==> config.mk <==
export PLATFORM = ihp-sg13g2
export DESIGN_NAME = fpu_issue_wb
export DESIGN_NICKNAME = d
export VERILOG_FILES = /design/src/rtl/fpu_pkg.sv /design/src/rtl/fpu_result_fifo.sv /design/src/rtl/fpu_issue_wb.sv
export SDC_FILE = /design/constraint.sdc
export NUM_CORES = 1
export LEC_CHECK = 0
export ABC_AREA = 1
export BUFFER_PORTS_ARGS = -buffer_cell sg13g2_buf_2
export CORE_ASPECT_RATIO = 1.4
export CORE_MARGIN = 30
export CORE_UTILIZATION = 41
export DETAILED_ROUTE_END_ITERATION = 16
export GPL_TIMING_DRIVEN = 0
export HOLD_SLACK_MARGIN = 0.08
export PLACE_DENSITY = 0.67
export SLEW_MARGIN = 20
export SYNTH_ARGS = -nofsm -noshare
export SYNTH_HDL_FRONTEND = slang
export SYNTH_SLANG_ARGS = --single-unit
==> constraint.sdc <==
create_clock -name sys_clk -period 0.9 [get_ports sys_clk]
set_input_delay 0.225 -clock sys_clk [delete_from_list [all_inputs] [get_ports sys_clk]]
set_output_delay 0.225 -clock sys_clk [all_outputs]
set_load 0.02 [all_outputs]
==> src/rtl/fpu_pkg.sv <==
// Shared FPU issue/writeback types and constants.
// Latency: none (declarations only).
// Backpressure: not applicable.
package fpu_pkg;
  localparam int          FP_W    = 32;
  localparam logic [31:0] FP_ONE  = 32'h3f800000;
  localparam logic [31:0] FP_ZERO = 32'h0;
  localparam int          TAG_W   = 5;

  typedef struct packed {
    logic [FP_W-1:0]  y;
    logic [TAG_W-1:0] tag;
  } fpu_result_t;
endpackage

==> src/rtl/fpu_result_fifo.sv <==
// Generic synchronous FIFO with occupancy count and full/empty flags.
// Latency: a write is visible at the head the cycle after it lands.
// Backpressure: writes while full are dropped; reads while empty are ignored.
module fpu_result_fifo #(
  parameter int W     = 37,
  parameter int DEPTH = 4
) (
  input  logic                         sys_clk,
  input  logic                         rstn,
  input  logic                         wr_en,
  input  logic [W-1:0]                 wr_dat,
  input  logic                         rd_en,
  output logic [W-1:0]                 rd_dat,
  output logic                         full,
  output logic                         empty,
  output logic [$clog2(DEPTH+1)-1:0]   count
);
  localparam int AW    = $clog2(DEPTH);
  localparam int CNT_W = $clog2(DEPTH+1);

  logic [W-1:0]  mem [DEPTH];
  logic [AW-1:0] wr_ptr, rd_ptr;
  logic          wr_ok, rd_ok;

  assign full   = (count == CNT_W'(DEPTH));
  assign empty  = (count == '0);
  assign wr_ok  = wr_en & ~full;
  assign rd_ok  = rd_en & ~empty;
  assign rd_dat = mem[rd_ptr];

  // Power-of-two depth lets the pointers wrap without compare logic.
  always_ff @(posedge sys_clk or negedge rstn) begin
    if (!rstn) begin
      wr_ptr <= '0;
      rd_ptr <= '0;
      count  <= '0;
    end else begin
      if (wr_ok) wr_ptr <= wr_ptr + AW'(1);
      if (rd_ok) rd_ptr <= rd_ptr + AW'(1);
      count <= count + CNT_W'(wr_ok) - CNT_W'(rd_ok);
    end
  end

  always_ff @(posedge sys_clk) begin
    if (wr_ok) mem[wr_ptr] <= wr_dat;
  end
endmodule

==> src/rtl/fpu_issue_wb.sv <==
// Issues operands to a fixed-latency FPU unit and buffers tagged results for writeback.
// Latency: LATENCY+1 cycles minimum from request accept to wb_valid.
// Backpressure: credit-based; req_ready drops when inflight+buffered reaches DEPTH.
module fpu_issue_wb #(
  parameter int LATENCY = 1,
  parameter int DEPTH   = 4,
  parameter int TAG_W   = 5
) (
  input  logic             sys_clk,
  input  logic             rstn,
  input  logic             req_valid,
  output logic             req_ready,
  input  logic [31:0]      req_x1,
  input  logic [31:0]      req_x2,
  input  logic [TAG_W-1:0] req_tag,
  output logic             fu_valid,
  output logic [31:0]      fu_x1,
  output logic [31:0]      fu_x2,
  input  logic             fu_out_valid,
  input  logic [31:0]      fu_y,
  output logic             wb_valid,
  input  logic             wb_ready,
  output logic [31:0]      wb_y,
  output logic [TAG_W-1:0] wb_tag,
  output logic             busy,
  output logic             err
);
  import fpu_pkg::*;

  localparam int CNT_W = $clog2(DEPTH+1);
  localparam int RW    = FP_W + TAG_W;

  logic [LATENCY-1:0] dl_vld;
  logic [TAG_W-1:0]   dl_tag [LATENCY];
  logic [CNT_W-1:0]   inflight, occupancy, credits;
  logic               issue, capture, pop, fifo_full, fifo_empty;
  logic [RW-1:0]      head;

  // Credits come from registered counts only, so a pop frees its slot next cycle.
  assign credits   = CNT_W'(DEPTH) - inflight - occupancy;
  assign req_ready = rstn & (credits != '0);
  assign issue     = req_valid & req_ready;
  assign fu_valid  = issue;
  assign fu_x1     = req_x1;
  assign fu_x2     = req_x2;
  assign capture   = fu_out_valid & dl_vld[LATENCY-1];
  assign pop       = wb_valid & wb_ready;
  assign wb_valid  = ~fifo_empty;
  assign wb_y      = head[RW-1:TAG_W];
  assign wb_tag    = head[TAG_W-1:0];
  assign busy      = (inflight != '0) | ~fifo_empty;

  always_ff @(posedge sys_clk or negedge rstn) begin
    if (!rstn) begin
      dl_vld   <= '0;
      inflight <= '0;
      err      <= 1'b0;
    end else begin
      dl_vld[0] <= issue;
      for (int i = 1; i < LATENCY; i++) dl_vld[i] <= dl_vld[i-1];
      inflight <= inflight + CNT_W'(issue) - CNT_W'(capture);
      // Unit and delay line must agree every cycle; a full FIFO on capture loses data.
      if ((fu_out_valid != dl_vld[LATENCY-1]) || (capture && fifo_full)) err <= 1'b1;
    end
  end

  always_ff @(posedge sys_clk) begin
    dl_tag[0] <= req_tag;
    for (int i = 1; i < LATENCY; i++) dl_tag[i] <= dl_tag[i-1];
  end

  fpu_result_fifo #(
    .W     (RW),
    .DEPTH (DEPTH)
  ) u_fifo (
    .sys_clk (sys_clk),
    .rstn    (rstn),
    .wr_en   (capture),
    .wr_dat  ({fu_y, dl_tag[LATENCY-1]}),
    .rd_en   (pop),
    .rd_dat  (head),
    .full    (fifo_full),
    .empty   (fifo_empty),
    .count   (occupancy)
  );
endmodule

# Word level (Yosys, flattened, before mapping)
# Memories as Yosys holds them, arrays and structs flattened.
# Cells that the tools add are included.
# classes
n_eq_ne	2
reduce_logical	5
magnitude_cmp	0
addsub	8
mux	2
shifts	0
n_bitwise	9
div_mod_pow	0
multipliers	0
# ops
operator	n
$add 3x1->3	2
$and 1x1->1	6
$reduce_bool 3->1	2
$sub 3x1->3	2
$add 2x1->2 const B	2
$eq 3x3->1 const B	1
$logic_not 3->1	1
$sub 3x3->3	1
$sub 3x3->3 const A	1
$mux 1	2
$not 1->1	2
$logic_and 1x1->1	1
$logic_or 1x1->1	1
$ne 1x1->1	1
$or 1x1->1	1
# word_totals
input_bits	106
wordCells	34
register_bits	12
mem_count	2
out_inout_bits	106
latchBits	0
rom_bits	0
ramBits	153
# mem_list
memory	depth	width	rd	rd_clocked_by_memory_dff	wr	line_no	text
u_fifo.mem	4	37	1	0	1	fpu_result_fifo.sv:21	logic [W-1:0] mem [DEPTH];
dl_tag	1	5	1	0	1	fpu_issue_wb.sv:34	logic [TAG_W-1:0] dl_tag [LATENCY];

# Longest topological paths before layout
# Gate-level depths: netlist (run 1).
# depth
depth_word	7
mapped_depth	11
mapped_depth_nobuf	10

# Cells and area by module
# A second synthesis (run 1) with hierarchy kept.
# hier_totals
cells_unflattened	900
area_unflattened_um2	14553.7
# modules_own_cells
mod	cells_per_inst	instances	area_each_um2	seq_area_each_um2
fpu_result_fifo	776	1	13100.4	7593.3
fpu_issue_wb	124	1	1453.3	489.9

# Least setup slack after synthesis (run 1)
# Ideal clock, no wire load.
# synth_path
kind	register -> register
from	reg inflight[1]
to	reg inflight[1]
arrival_time_ns	0.979
setup_slack_ns	-0.200
path_stages_with_launch	11
setup_ns	0.122
period_less_slack_ns	1.100
cell_sequence	dfrbpq_1 buf_16 nand2_2 inv_4 nand2_2 nand3_1 nand2_2 a21oi_2 and2_1 a21oi_1 nor2b_1
# synth_between
elab_chain_len	7
# synth_rtl
item	line_no	text
start: declaration	fpu_issue_wb.sv:35	logic [CNT_W-1:0] inflight, occupancy, credits;
start signal: assignment	fpu_issue_wb.sv:61	inflight <= inflight + CNT_W'(issue) - CNT_W'(capture);
$sub 3x3->3 (2 in a row)	fpu_issue_wb.sv:40	assign credits = CNT_W'(DEPTH) - inflight - occupancy;
$reduce_bool 3->1	fpu_issue_wb.sv:41	assign req_ready = rstn & (credits != '0);
$and 1x1->1	fpu_issue_wb.sv:41	
named net req_ready	fpu_issue_wb.sv:12	output logic req_ready,
$and 1x1->1	fpu_issue_wb.sv:42	assign issue = req_valid & req_ready;
named net fu_valid	fpu_issue_wb.sv:16	output logic fu_valid,
$add 3x1->3	fpu_issue_wb.sv:61	
$sub 3x1->3	fpu_issue_wb.sv:61	
# The timed path passes the listed nets, and every way through them passes these cells.
# A chain may end at the register's enable or synchronous reset.

# Worst setup path after layout (run 1)
# layout_path
from	reg u_fifo.rd_ptr[0]
to	out wb_y[3]
# layout_between
elab_chain_len	1
# layout_rtl
item	line_no	text
start: declaration	fpu_result_fifo.sv:22	logic [AW-1:0] wr_ptr, rd_ptr;
start signal: assignment	fpu_result_fifo.sv:39	if (rd_ok) rd_ptr <= rd_ptr + AW'(1);
$mem_v2 4x37	-	
end: declaration	fpu_issue_wb.sv:23	output logic [31:0] wb_y,
# Every way passes these cells.

==> results of run 1 <==
[cell usage in the layout (no fill, tap or decap), drive strengths merged, types with 10 or more instances in the layout]
cell type and instances:
dlygate4sd3 25, o21ai 152, tiehi 153, inv 58, buf 459, dfrbpq 165, a21oi 78, nand3 10
nand2 238, a22oi 37
[cell families after synthesis]
kind of cell           Yosys count  synth area share
XOR/XNOR                        11            0.0111
flip-flops                     165             0.562
AND/OR/NAND/NOR                262             0.137
buffers and inverters          179             0.115
AO/OA/AOI/OAI                  267             0.174
other                            1          0.000505
[area by class of cell]
class,instances,area share
sequential,165,0.334
timing repair buffer,325,0.247
multi-input combinational,540,0.216
buffer,110,0.0813
clock buffer,49,0.0619
tie,153,0.0457
inverter,53,0.0135
clock inverter,5,0.00112
[worst paths after layout]
path	end	startpoint	cells after the start	slack, ns
worst max register to register	u_fifo.mem[2][26]	u_fifo.count[0]	13	-0.52
worst min register to register	u_fifo.mem[0][29]	u_fifo.mem[0][29]	2	0.28
max in group asynchronous	inflight[1]	rstn	2	0.59
worst max-delay path	wb_y[3]	u_fifo.rd_ptr[0]	5	-0.60
worst min-delay path	u_fifo.mem[3][31]	fu_y[26]	3	0.10
min in group asynchronous	u_fifo.count[2]	rstn	2	0.22
[per-layer routing]
metal | track usage | wire (um)
Metal3 | 0.139 | 19400
Metal2 | 0.240 | 24700
Metal4 | 0.00643 | 3240
Metal5 | 0 | 60
[what timing repair did]
action | 4_1_cts | 5_1_grt
setup endpoints to repair | 198 | 201
gates resized for setup | 360 | 154
setup buffers | 75 | 37
pin swaps | 45 | 48
hold buffers | 20 | 5
hold endpoints to repair | 40 | 12
[per-stage QoR]
stage / hold slack (ns) / TNS [ns] / cell area [sq um]
after global routing: 0.0831 / -101.67 / 24300
after global placement: 0.274 / -51.19 / 17300
final: 0.101 / -85.10 / 24300
after CTS: 0.0626 / -69.82 / 23100
after detailed placement: 0.280 / -123.23 / 17700
after floorplan: 0.257 / -10.22 / 16000
[sequential cells by signal, summed over array words and instances, names as in the netlist]
| register | flops |
|---|---|
| u_fifo.count | 3 |
| dl_vld | 1 |
| dl_tag | 5 |
| u_fifo.wr_ptr | 2 |
| inflight | 3 |
| u_fifo.rd_ptr | 2 |
| err | 1 |
| u_fifo.mem | 148 |
[critical path: stages (launching register included)]
cell and delay [ns]:
dfrbpq_2 0.23, buf_1 0.16, buf_4 0.17, a21oi_1 0.09, a22oi_1 0.13, buf_2 0.14
[power groups by stage]
stage	logic [mW]	registers (mW)	clock network [mW]
5_1_grt	15.4	15.9	8.16
2_1_floorplan	5.83	15.0	0
3_3_place_gp	8.62	15.2	0
4_1_cts	12.7	15.4	7.78
3_5_place_dp	9.18	15.3	0
6_report	14.4	15.7	7.86
==> impl_results.md, run 1 <==
* Core Footprint at 34600 sq um
* Antenna Cells at 0
* Fin. Hold Viols at 0
* FILL cells at 1372
* Top post-synthesis cells by area: dfrbpq_1, nand2_1, o21ai_1
* Die area at 61400 sq um
* RSZ-0062 raised after global routing: yes
* Final worst-path cycle share at 1.67
* Synth top area share at 0.562
* Worst Setup End Kind: primary output
* DRC at 0
* Fin crit period at 1.50 ns
* Vias at 8258
* Top-count cell post-synth: nand2_1
* Post-DR vias/cell at 5.90
* Max Slew Vio Count at 0
* Syn Std Cell Area at 14400 sq um
* Largest net degree at the start of global routing at 17
* Site row count at 58
* FF/Latch Area at 8100 sq um
* Vias in the first global route at 8122
* CTS H-tree lvls at 5
* Outcome: finished, violations left
* Area grow syn2layout at 69.0%
* WL final at 47400 um
* Cts bufs inserted at 49
* RD Place Congestion at 0.599
* NetSw at 11.1 mW
* Placed cell count at 1242
* Share of power burned in registers at 0.414
* Top_reg_cell synth: dfrbpq_1
* Hold Path Class: input port to flip-flop
* Max-fanout violation count at 1
* Top Ports at 212
* Worst slack, placed at -0.838 ns
* Worst ir drop on vdd at 16.5 mV
* CTS sink cnt at 165
* Max_cap viols at 0
* Starting DRT DRC Count at 600
* Post-route insts no fill at 1400
* Syn Inst Count at 885
* Clock insertion delay at the later pin of the skew report at 0.38 ns
* All-Layer GR Usage at 0.0937
* Critical Path RT at 0.67 ns
* Antenna violations before repair at 0
* First-pass DRT Iterations at 4
* CP max FO at 8
* Worst slew margin at 0.914
* Final setup fails at 200
* Chip Width at 218 um
* Number of distinct library cells after synthesis at 27
* Final worst slack at -0.602 ns
* Clk slew on worst S/H paths at 0.03 ns
* CTS root buf: buf_8
* First-pass GRT wire length at 64400 um
* Failing checks: max-fanout violations, negative setup slack
* Critical path startpoint category: flip-flop
* Power share of the clock group at 0.207
* Worst Tran Pin Value at 0.216 ns
* Worst Path Arrival at 1.28 ns
* Multi-input logic area at 5240 sq um
* Leakage at 945 nW
* PortBufs at 147
* Post-synth top area cell: dfrbpq_1
* Well Taps at 0
* Post-synth top cells: nand2_1, dfrbpq_1, o21ai_1
* Syn_area_per_cell at 16.2 sq um
* Clk_skew at 0.0182 ns
* Nets at 1503
* CTS tree: done
* Drt wl/cell at 33.9 um
* Die H at 282 um
* Util after Layout at 0.701
* Internal power at 26.9 mW
* Comb power frac at 0.379
* Maximum clock path buffer count at 3
* Worst Setup Path Type: flip-flop to primary output
* Ratio of cells with drive above 1 in the final layout at 0.379
* Register bit total from synthesis at 165
* Final HPWL DP at 29900 um
* Switching portion of total power at 0.291
* Fmax at 666 MHz
* Starting density of the core at 0.415
* Post-route ant nets at 0
* PwrDens at 1560 nW/um^2
* Synth warn at 1
* GRT overflow at 0
* Post-layout power at 37.9 mW
* Post-synthesis sequential area ratio at 0.562
Note: power is estimated with default switching activity, not from simulation.
==> run 2: changes to the inputs <==
--- a/config.mk
+++ b/config.mk
@@ -7,13 +7,13 @@
 export LEC_CHECK = 0
 export ABC_AREA = 1
 export BUFFER_PORTS_ARGS = -buffer_cell sg13g2_buf_2
-export CORE_ASPECT_RATIO = 1.4
 export CORE_MARGIN = 30
 export CORE_UTILIZATION = 41
 export DETAILED_ROUTE_END_ITERATION = 16
 export GPL_TIMING_DRIVEN = 0
 export HOLD_SLACK_MARGIN = 0.08
 export PLACE_DENSITY = 0.67
+export REMOVE_ABC_BUFFERS = 1
 export SLEW_MARGIN = 20
 export SYNTH_ARGS = -nofsm -noshare
 export SYNTH_HDL_FRONTEND = slang
==> run 2 against run 1 <==
Net effect:
- the run still ends with max-fanout violations, negative setup slack unresolved
- critical path depth increased by 4
- final area decreased by 7.1%
- sequential share of layout area increased by 2.5 points
- non-clock buffer count is 140 lower
- clock skew rose by 0.0031 ns
- setup slack worse by 0.027 ns
- cell count decreased by 10%
- first-iteration DRC count fell by 29%
- power down 4.3%
- wire length down 18%
- largest cell class unchanged
==> impl_results.md, run 2 (same netlist as run 1, synthesis figures left out) <==
* Starting density of the core at 0.416 (+0.000457)
* Vias in the first global route at 7285 (-10%)
* Die H at 247 um (-12%)
* Max Slew Vio Count at 0 (unchanged)
* Clock insertion delay at the later pin of the skew report at 0.39 ns (about the same)
* Max incr delay on CP at 0.19 ns (-0.04 ns)
* Final worst-path cycle share at 1.70 (+0.0302)
* Max_cap viols at 0 (unchanged)
* PortBufs at 83 (-44%)
* Worst slew margin at 0.913 (about the same)
* Antenna Cells at 0 (unchanged)
* Core Footprint at 34600 sq um (-0.11%)
* Hold Path Class: input port to flip-flop
* Critical Path RT at 0.67 ns (about the same)
* Cts bufs inserted at 49 (unchanged)
* GRT overflow at 0 (unchanged)
* Worst Setup Path Type: flip-flop to primary output
* Worst Path Arrival at 1.30 ns (+0.02 ns)
* Chip Width at 247 um (+13%)
* Final setup fails at 199 (-0.50%)
* Post-route ant nets at 0 (unchanged)
* Largest regs: u_fifo.mem: 148 flops, dl_tag: 5 flops
* Worst Tran Pin Value at 0.217 ns (+0.000790 ns)
* Top Ports at 212 (unchanged)
* FF-to-FF path depth at 13 (unchanged)
* Clk slew on worst S/H paths at 0.03 ns (about the same)
* Commonest cells after routing, fill and taps aside: dfrbpq_1, tiehi, o21ai_1
* Site row count at 49 (-16%)
* Worst ir drop on vdd at 45.7 mV (+180%)
* Maximum clock path buffer count at 3 (unchanged)
* Final HPWL DP at 25300 um (-15%)
* Vias at 7243 (-12%)
* Slowest-stage cell, CP: dfrbpq_2
* Nets at 1363 (-9.3%)
* Outcome: finished, violations left
* First-pass GRT wire length at 54100 um (-16%)
* DRC at 0 (unchanged)
* FF/Latch Area at 8100 sq um (about the same)
* First-pass DRT Iterations at 4 (unchanged)
* Area grow syn2layout at 57.0%
* CP Cell Sequence: buf_8, buf_16, inv_16, buf_16, buf_16, buf_16, nand2_2, a22oi_1, buf_2
* CP max FO at 5 (-3)
* Hold Crit Depth at 3 (unchanged)
* Multi-input logic area at 5110 sq um (-2.4%)
* Max-fanout violation count at 1 (unchanged)
* Leakage at 1000 nW (+6.1%)
* FILL cells at 1541 (+12%)
* CTS tree: done
* Fin. Hold Viols at 0 (unchanged)
* RSZ-0062 raised after global routing: yes
* FF-to-FF setup slack at -0.41 ns (+0.11 ns)
* CTS H-tree lvls at 5 (unchanged)
* Post-layout power at 36.3 mW (-4.3%)
* Critical path startpoint category: flip-flop
* CTS sink cnt at 165 (unchanged)
* Die area at 61100 sq um (-0.52%)
* Final worst slack at -0.629 ns (-0.0272 ns)
* Clk_skew at 0.0213 ns (+0.00311 ns)
* Ratio of cells with drive above 1 in the final layout at 0.333 (-0.0467)
* RD Place Congestion at 0.506 (-15%)
* Starting DRT DRC Count at 425 (-29%)
* Max reg flops at 148 (unchanged)
* Most common cell after layout, fill and taps aside: dfrbpq_1
* CP dominant cell by count: buf_16
* PwrDens at 1610 nW/um^2 (+3.0%)
* Failing checks: max-fanout violations, negative setup slack
* Util after Layout at 0.652 (-0.0489)
* Post-DR vias/cell at 5.75 (-2.5%)
* WL final at 38900 um (-18%)
* Smallest hold slack at 0.102 ns (+0.00122 ns)
* Largest net degree at the start of global routing at 17 (unchanged)
* Drt wl/cell at 30.9 um (-8.9%)
* Fin crit period at 1.53 ns (+0.0272 ns)
* CTS root buf: buf_8
* Well Taps at 0 (unchanged)
* Antenna violations before repair at 0 (unchanged)
* Fmax at 654 MHz (-1.8%)
* Largest reg by FF count: u_fifo.mem
* Worst Setup End Kind: primary output
* All-Layer GR Usage at 0.0790 (-0.0147)
run 2: cell types whose count changed in the layout (fill, tap and decap cells not counted), moves of 7 or more:
cell	previous run	this run
buf_1	105	37
buf_16	104	93
dlygate4sd3_1	25	38
buf_8	87	78
nand2_1	132	139
buf_2	153	94
a21oi_1	34	52
a21oi_2	44	26
nand2_2	106	99
run 2: worst max-delay path, delay by kind of cell (launching register included):
family	cells	cell delay [ns]
flip-flops	1	0.19
AO/OA/AOI/OAI	1	0.14
AND/OR/NAND/NOR	1	0.04
buffers and inverters	7	0.56
run 2: through the flow:
step / cell area, sq um / std cells / setup TNS [ns] / setup WS [ns]
2_1_floorplan: 14100 / 911 / -264.72 / -1.42
3_3_place_gp: 14900 / 994 / -507.59 / -2.88
3_5_place_dp: 15500 / 1084 / -113.63 / -1.11
4_1_cts: 21300 / 1227 / -57.30 / -0.636
5_1_grt: 22600 / 1260 / -84.53 / -0.698
6_report: 22600 / 1260 / -72.24 / -0.629
run 2: area by class of cell:
type                       count  share of cell area
sequential                   165               0.359
timing repair buffer         295               0.282
multi-input combinational    540               0.227
clock buffer                  49              0.0667
tie                          153              0.0492
inverter                      53              0.0157
clock inverter                 5             0.00121
run 2: timing repair:
| item | in CTS | in global routing |
|---|---|---|
| gates resized for setup | 405 | 154 |
| hold endpoints to repair | 97 | 8 |
| setup buffers | 65 | 54 |
| setup endpoints to repair | 199 | 201 |
| hold buffers | 35 | 3 |
| pin swaps | 51 | 53 |
run 2: final timing paths:
| check | startpoint | end |
|---|---|---|
| max | u_fifo.rd_ptr[0] | wb_tag[0] |
| min | fu_y[25] | u_fifo.mem[1][30] |
| max reg2reg | u_fifo.count[0] | u_fifo.mem[2][0] |
| min reg2reg | u_fifo.mem[0][27] | u_fifo.mem[0][27] |
| max in group asynchronous | rstn | u_fifo.count[2] |
| min in group asynchronous | rstn | u_fifo.count[1] |
run 2: report_power, final:
part	total, mW	internal (mW)	switching [mW]
Sequential	15.5	14.2	1.33
Clock	7.85	5.29	2.56
Combinational	12.9	6.76	6.18
run 2: layer usage:
metal   part of all wire  track usage  up-vias  wire length (um)
Metal1                 -            -     3603                 -
Metal2              0.50        0.179     3373             19600
Metal3              0.42        0.125      219             16100
Metal4             0.033      0.00141       48              1280
Metal5             0.047       0.0143        -              1820
==> run 3: changes to the inputs <==
--- a/config.mk
+++ b/config.mk
@@ -5,14 +5,14 @@
 export SDC_FILE = /design/constraint.sdc
 export NUM_CORES = 1
 export LEC_CHECK = 0
-export ABC_AREA = 1
 export BUFFER_PORTS_ARGS = -buffer_cell sg13g2_buf_2
 export CORE_MARGIN = 30
 export CORE_UTILIZATION = 41
+export CTS_CLUSTER_DIAMETER = 80
 export DETAILED_ROUTE_END_ITERATION = 16
 export GPL_TIMING_DRIVEN = 0
 export HOLD_SLACK_MARGIN = 0.08
-export PLACE_DENSITY = 0.67
+export PLACE_DENSITY = 0.68
 export REMOVE_ABC_BUFFERS = 1
 export SLEW_MARGIN = 20
 export SYNTH_ARGS = -nofsm -noshare
==> run 3 against run 2 <==
Net effect:
- the run still ends with max-fanout violations, negative setup slack unresolved
- core utilization decreased by 8.8 points
- power decreased by 7.6%
- cell count fell by 34%
- sequential power about the same
- critical path type is now flip-flop to flip-flop
- combinational power shrank 21%
- highest routed layer unchanged
- register-to-register slack got worse by 0.13 ns
- via count down 33%
- clock power decreased by 1%
- critical endpoint is now u_fifo.mem[1][30]
- sequential cell count is the same
==> impl_results.md, run 3 <==
* Outcome: finished, violations left
* Failing checks: max-fanout violations, negative setup slack
* Worst Path Arrival at 1.71 ns (+0.41 ns)
* Fin crit period at 1.44 ns (-0.0856 ns)
* DRC at 0 (unchanged)
* Top-count cell post-synth: dfrbpq_1
* Antenna violations before repair at 0 (unchanged)
* Well Taps at 0 (unchanged)
* Clock insertion delay at the later pin of the skew report at 0.39 ns (about the same)
* Multiplexer share of the synthesized area at 0.297 (+0.297)
* Worst Setup End Kind: flip-flop
* CTS sink cnt at 165 (unchanged)
* Post-synth top area cell: dfrbpq_1
* Syn_area_per_cell at 27.4 sq um (+69%)
* Switching portion of total power at 0.225 (-0.0527)
* Chip Width at 244 um (-1.2%)
* Worst Tran Pin Value at 0.249 ns (+0.0319 ns)
* PwrDens at 1780 nW/um^2 (+11%)
* Ratio of cells with drive above 1 in the final layout at 0.259 (-0.0738)
* Largest reg by FF count: u_fifo.mem
* Top post-synthesis cells by area: dfrbpq_1, mux2_1, mux4_1
* Nets at 930 (-32%)
* Hold Path Class: input port to flip-flop
* Max Slew Vio Count at 0 (unchanged)
* Fmax at 693 MHz (+5.9%)
* Vias at 4825 (-33%)
* FILL cells at 1628 (+5.6%)
* Fin. Hold Viols at 0 (unchanged)
* Synth top area share at 0.581 (+0.0187)
* Final setup fails at 199 (unchanged)
* First-pass DRT Iterations at 4 (unchanged)
* Setup TNS at -88.14 ns (-15.90 ns)
* Worst slew margin at 0.901 (-0.0127)
* Die H at 244 um (-1.2%)
* Post-synthesis sequential area ratio at 0.581 (+0.0187)
* Top Ports at 212 (unchanged)
* Max_cap viols at 0 (unchanged)
* Critical path startpoint category: flip-flop
* Area grow syn2layout at 35.5%
* Top_reg_cell synth: dfrbpq_1
* Largest net degree at the start of global routing at 17 (unchanged)
* Synth warn at 1 (unchanged)
* CTS tree: done
* FF-to-FF setup slack at -0.54 ns (-0.13 ns)
* Core Footprint at 33400 sq um (-3.6%)
* Post-DR vias/cell at 5.83 (+1.5%)
* RSZ-0062 raised after global routing: yes
* Critical Path RT at 1.17 ns (+0.50 ns)
* CTS root buf: buf_8
* CTS H-tree lvls at 5 (unchanged)
* Share of power burned in registers at 0.467 (+0.039)
* XOR/XNOR Fraction of Synth Area at 0.0104 (-0.000674)
* RD Place Congestion at 0.521 (+2.8%)
* Commonest cells after routing, fill and taps aside: dfrbpq_1, tiehi, mux2_1
* Worst Setup Path Type: flip-flop to flip-flop
* PortBufs at 83 (unchanged)
* Area after DPL at 15000 sq um (-3.5%)
* Cts bufs inserted at 49 (unchanged)
* NetSw at 7.54 mW (-25%)
* Syn Std Cell Area at 13900 sq um (-3.2%)
* Post-route cell area at 18800 sq um (-16%)
* Die area at 59600 sq um (-2.5%)
* Most common cell after layout, fill and taps aside: dfrbpq_1
* Comb power frac at 0.302 (-0.054)
* Number of distinct library cells after synthesis at 34 (+26%)
* Worst ir drop on vdd at 12.9 mV (-72%)
* Largest regs: u_fifo.mem: 148 flops, dl_tag: 5 flops
* Final worst slack at -0.544 ns (+0.0856 ns)
* Max reg flops at 148 (unchanged)
* Util after Layout at 0.565 (-0.0875)
* Maximum clock path buffer count at 3 (unchanged)
* Power share of the clock group at 0.231 (+0.015)
* Starting density of the core at 0.417 (+0.00138)
* Vias in the first global route at 5537 (-24%)
* First-pass GRT wire length at 45500 um (-16%)
* Largest family of logic cells by synthesized area: multiplexers
* Final HPWL DP at 23000 um (-8.9%)
* Starting DRT DRC Count at 176 (-59%)
* Syn Inst Count at 508 (-43%)
* Internal power at 26.0 mW (-0.82%)
* Post-synth top cells: dfrbpq_1, mux2_1, buf_1
* Antenna Cells at 0 (unchanged)
* Site row count at 48 (-2.0%)
* Register bit total from synthesis at 165 (unchanged)
* Post-route ant nets at 0 (unchanged)
* WL final at 31500 um (-19%)
* GRT overflow at 0 (unchanged)
* CP max FO at 8 (+3)
* Final worst-path cycle share at 1.60 (-0.0951)
* All-Layer GR Usage at 0.0708 (-0.00814)
* Post-layout power at 33.6 mW (-7.6%)
* Drt wl/cell at 38.1 um (+24%)
* Clk slew on worst S/H paths at 0.03 ns (about the same)
* Leakage at 1090 nW (+8.7%)
* Simple-gate portion of the synthesized area at 0.0230 (-0.114)
* Clk_skew at 0.0237 ns (+0.00241 ns)
* Compound-cell area share of the yosys netlist at 0.0100 (-0.164)
* Max-fanout violation count at 1 (unchanged)
run 3: cell type report:
class,count,area [sq um],area share
sequential,165,8100,0.430
tie,153,1110,0.0589
timing repair buffer,208,3320,0.176
clock buffer,49,1500,0.0798
clock inverter,5,27.2,0.00144
inverter,3,20.0,0.00106
multi-input combinational,244,4760,0.253
run 3: final timing paths:
check                                     to  cells past startpoint            start
max in group asynchronous    u_fifo.count[0]                      2             rstn
max reg2reg                u_fifo.mem[1][30]                     12  u_fifo.count[1]
max                        u_fifo.mem[1][30]                     12  u_fifo.count[1]
min in group asynchronous    u_fifo.count[2]                      2             rstn
min reg2reg                              err                      2              err
min                          u_fifo.count[0]                      4         wb_ready
run 3: worst max-delay path: stages (launching register included):
cell and delay, ns:
dfrbpq_2 0.20, buf_1 0.09, buf_8 0.08, nor2_2 0.04
buf_2 0.08, a21oi_2 0.11, buf_2 0.11, nand2_2 0.06
or2_2 0.17, buf_2 0.09, buf_8 0.07, buf_8 0.09
mux2_1 0.14
run 3: kinds of logic after synthesis:
| kind of cell | Yosys count |
|---|---|
| xor+xnor | 10 |
| mux | 187 |
| compound gates | 13 |
| buf+inv | 98 |
| flops | 165 |
| other cells | 1 |
| simple gates | 34 |
run 3: through the flow:
stage / setup slack, ns / std cells / hold WS [ns]
2_1_floorplan: -1.23 / 565 / 0.257
3_5_place_dp: -1.05 / 688 / 0.285
4_1_cts: -0.522 / 815 / 0.0938
3_3_place_gp: -2.45 / 648 / 0.283
6_report: -0.544 / 827 / 0.123
5_1_grt: -0.626 / 827 / 0.113
run 3: power groups by stage:
stage	Combinational [mW]	Clock, mW	Sequential (mW)
2_1_floorplan	5.26	0	15.6
3_3_place_gp	6.52	0	15.8
3_5_place_dp	8.14	0	15.7
4_1_cts	9.37	7.83	15.7
5_1_grt	10.8	8.20	15.9
6_report	10.2	7.75	15.7
run 3: what timing repair did:
action                     4_1_cts  5_1_grt
resized for setup              139       41
hold buffers                    38        0
pin swaps                        9        8
setup buffers                   37       16
setup endpoints to repair      199      200
hold endpoints to repair       132        0
run 3: metal layers:
metal	track usage	wire (um)
Metal5	0.0135	1660
Metal4	0.00118	381
Metal3	0.113	13900
Metal2	0.159	15600
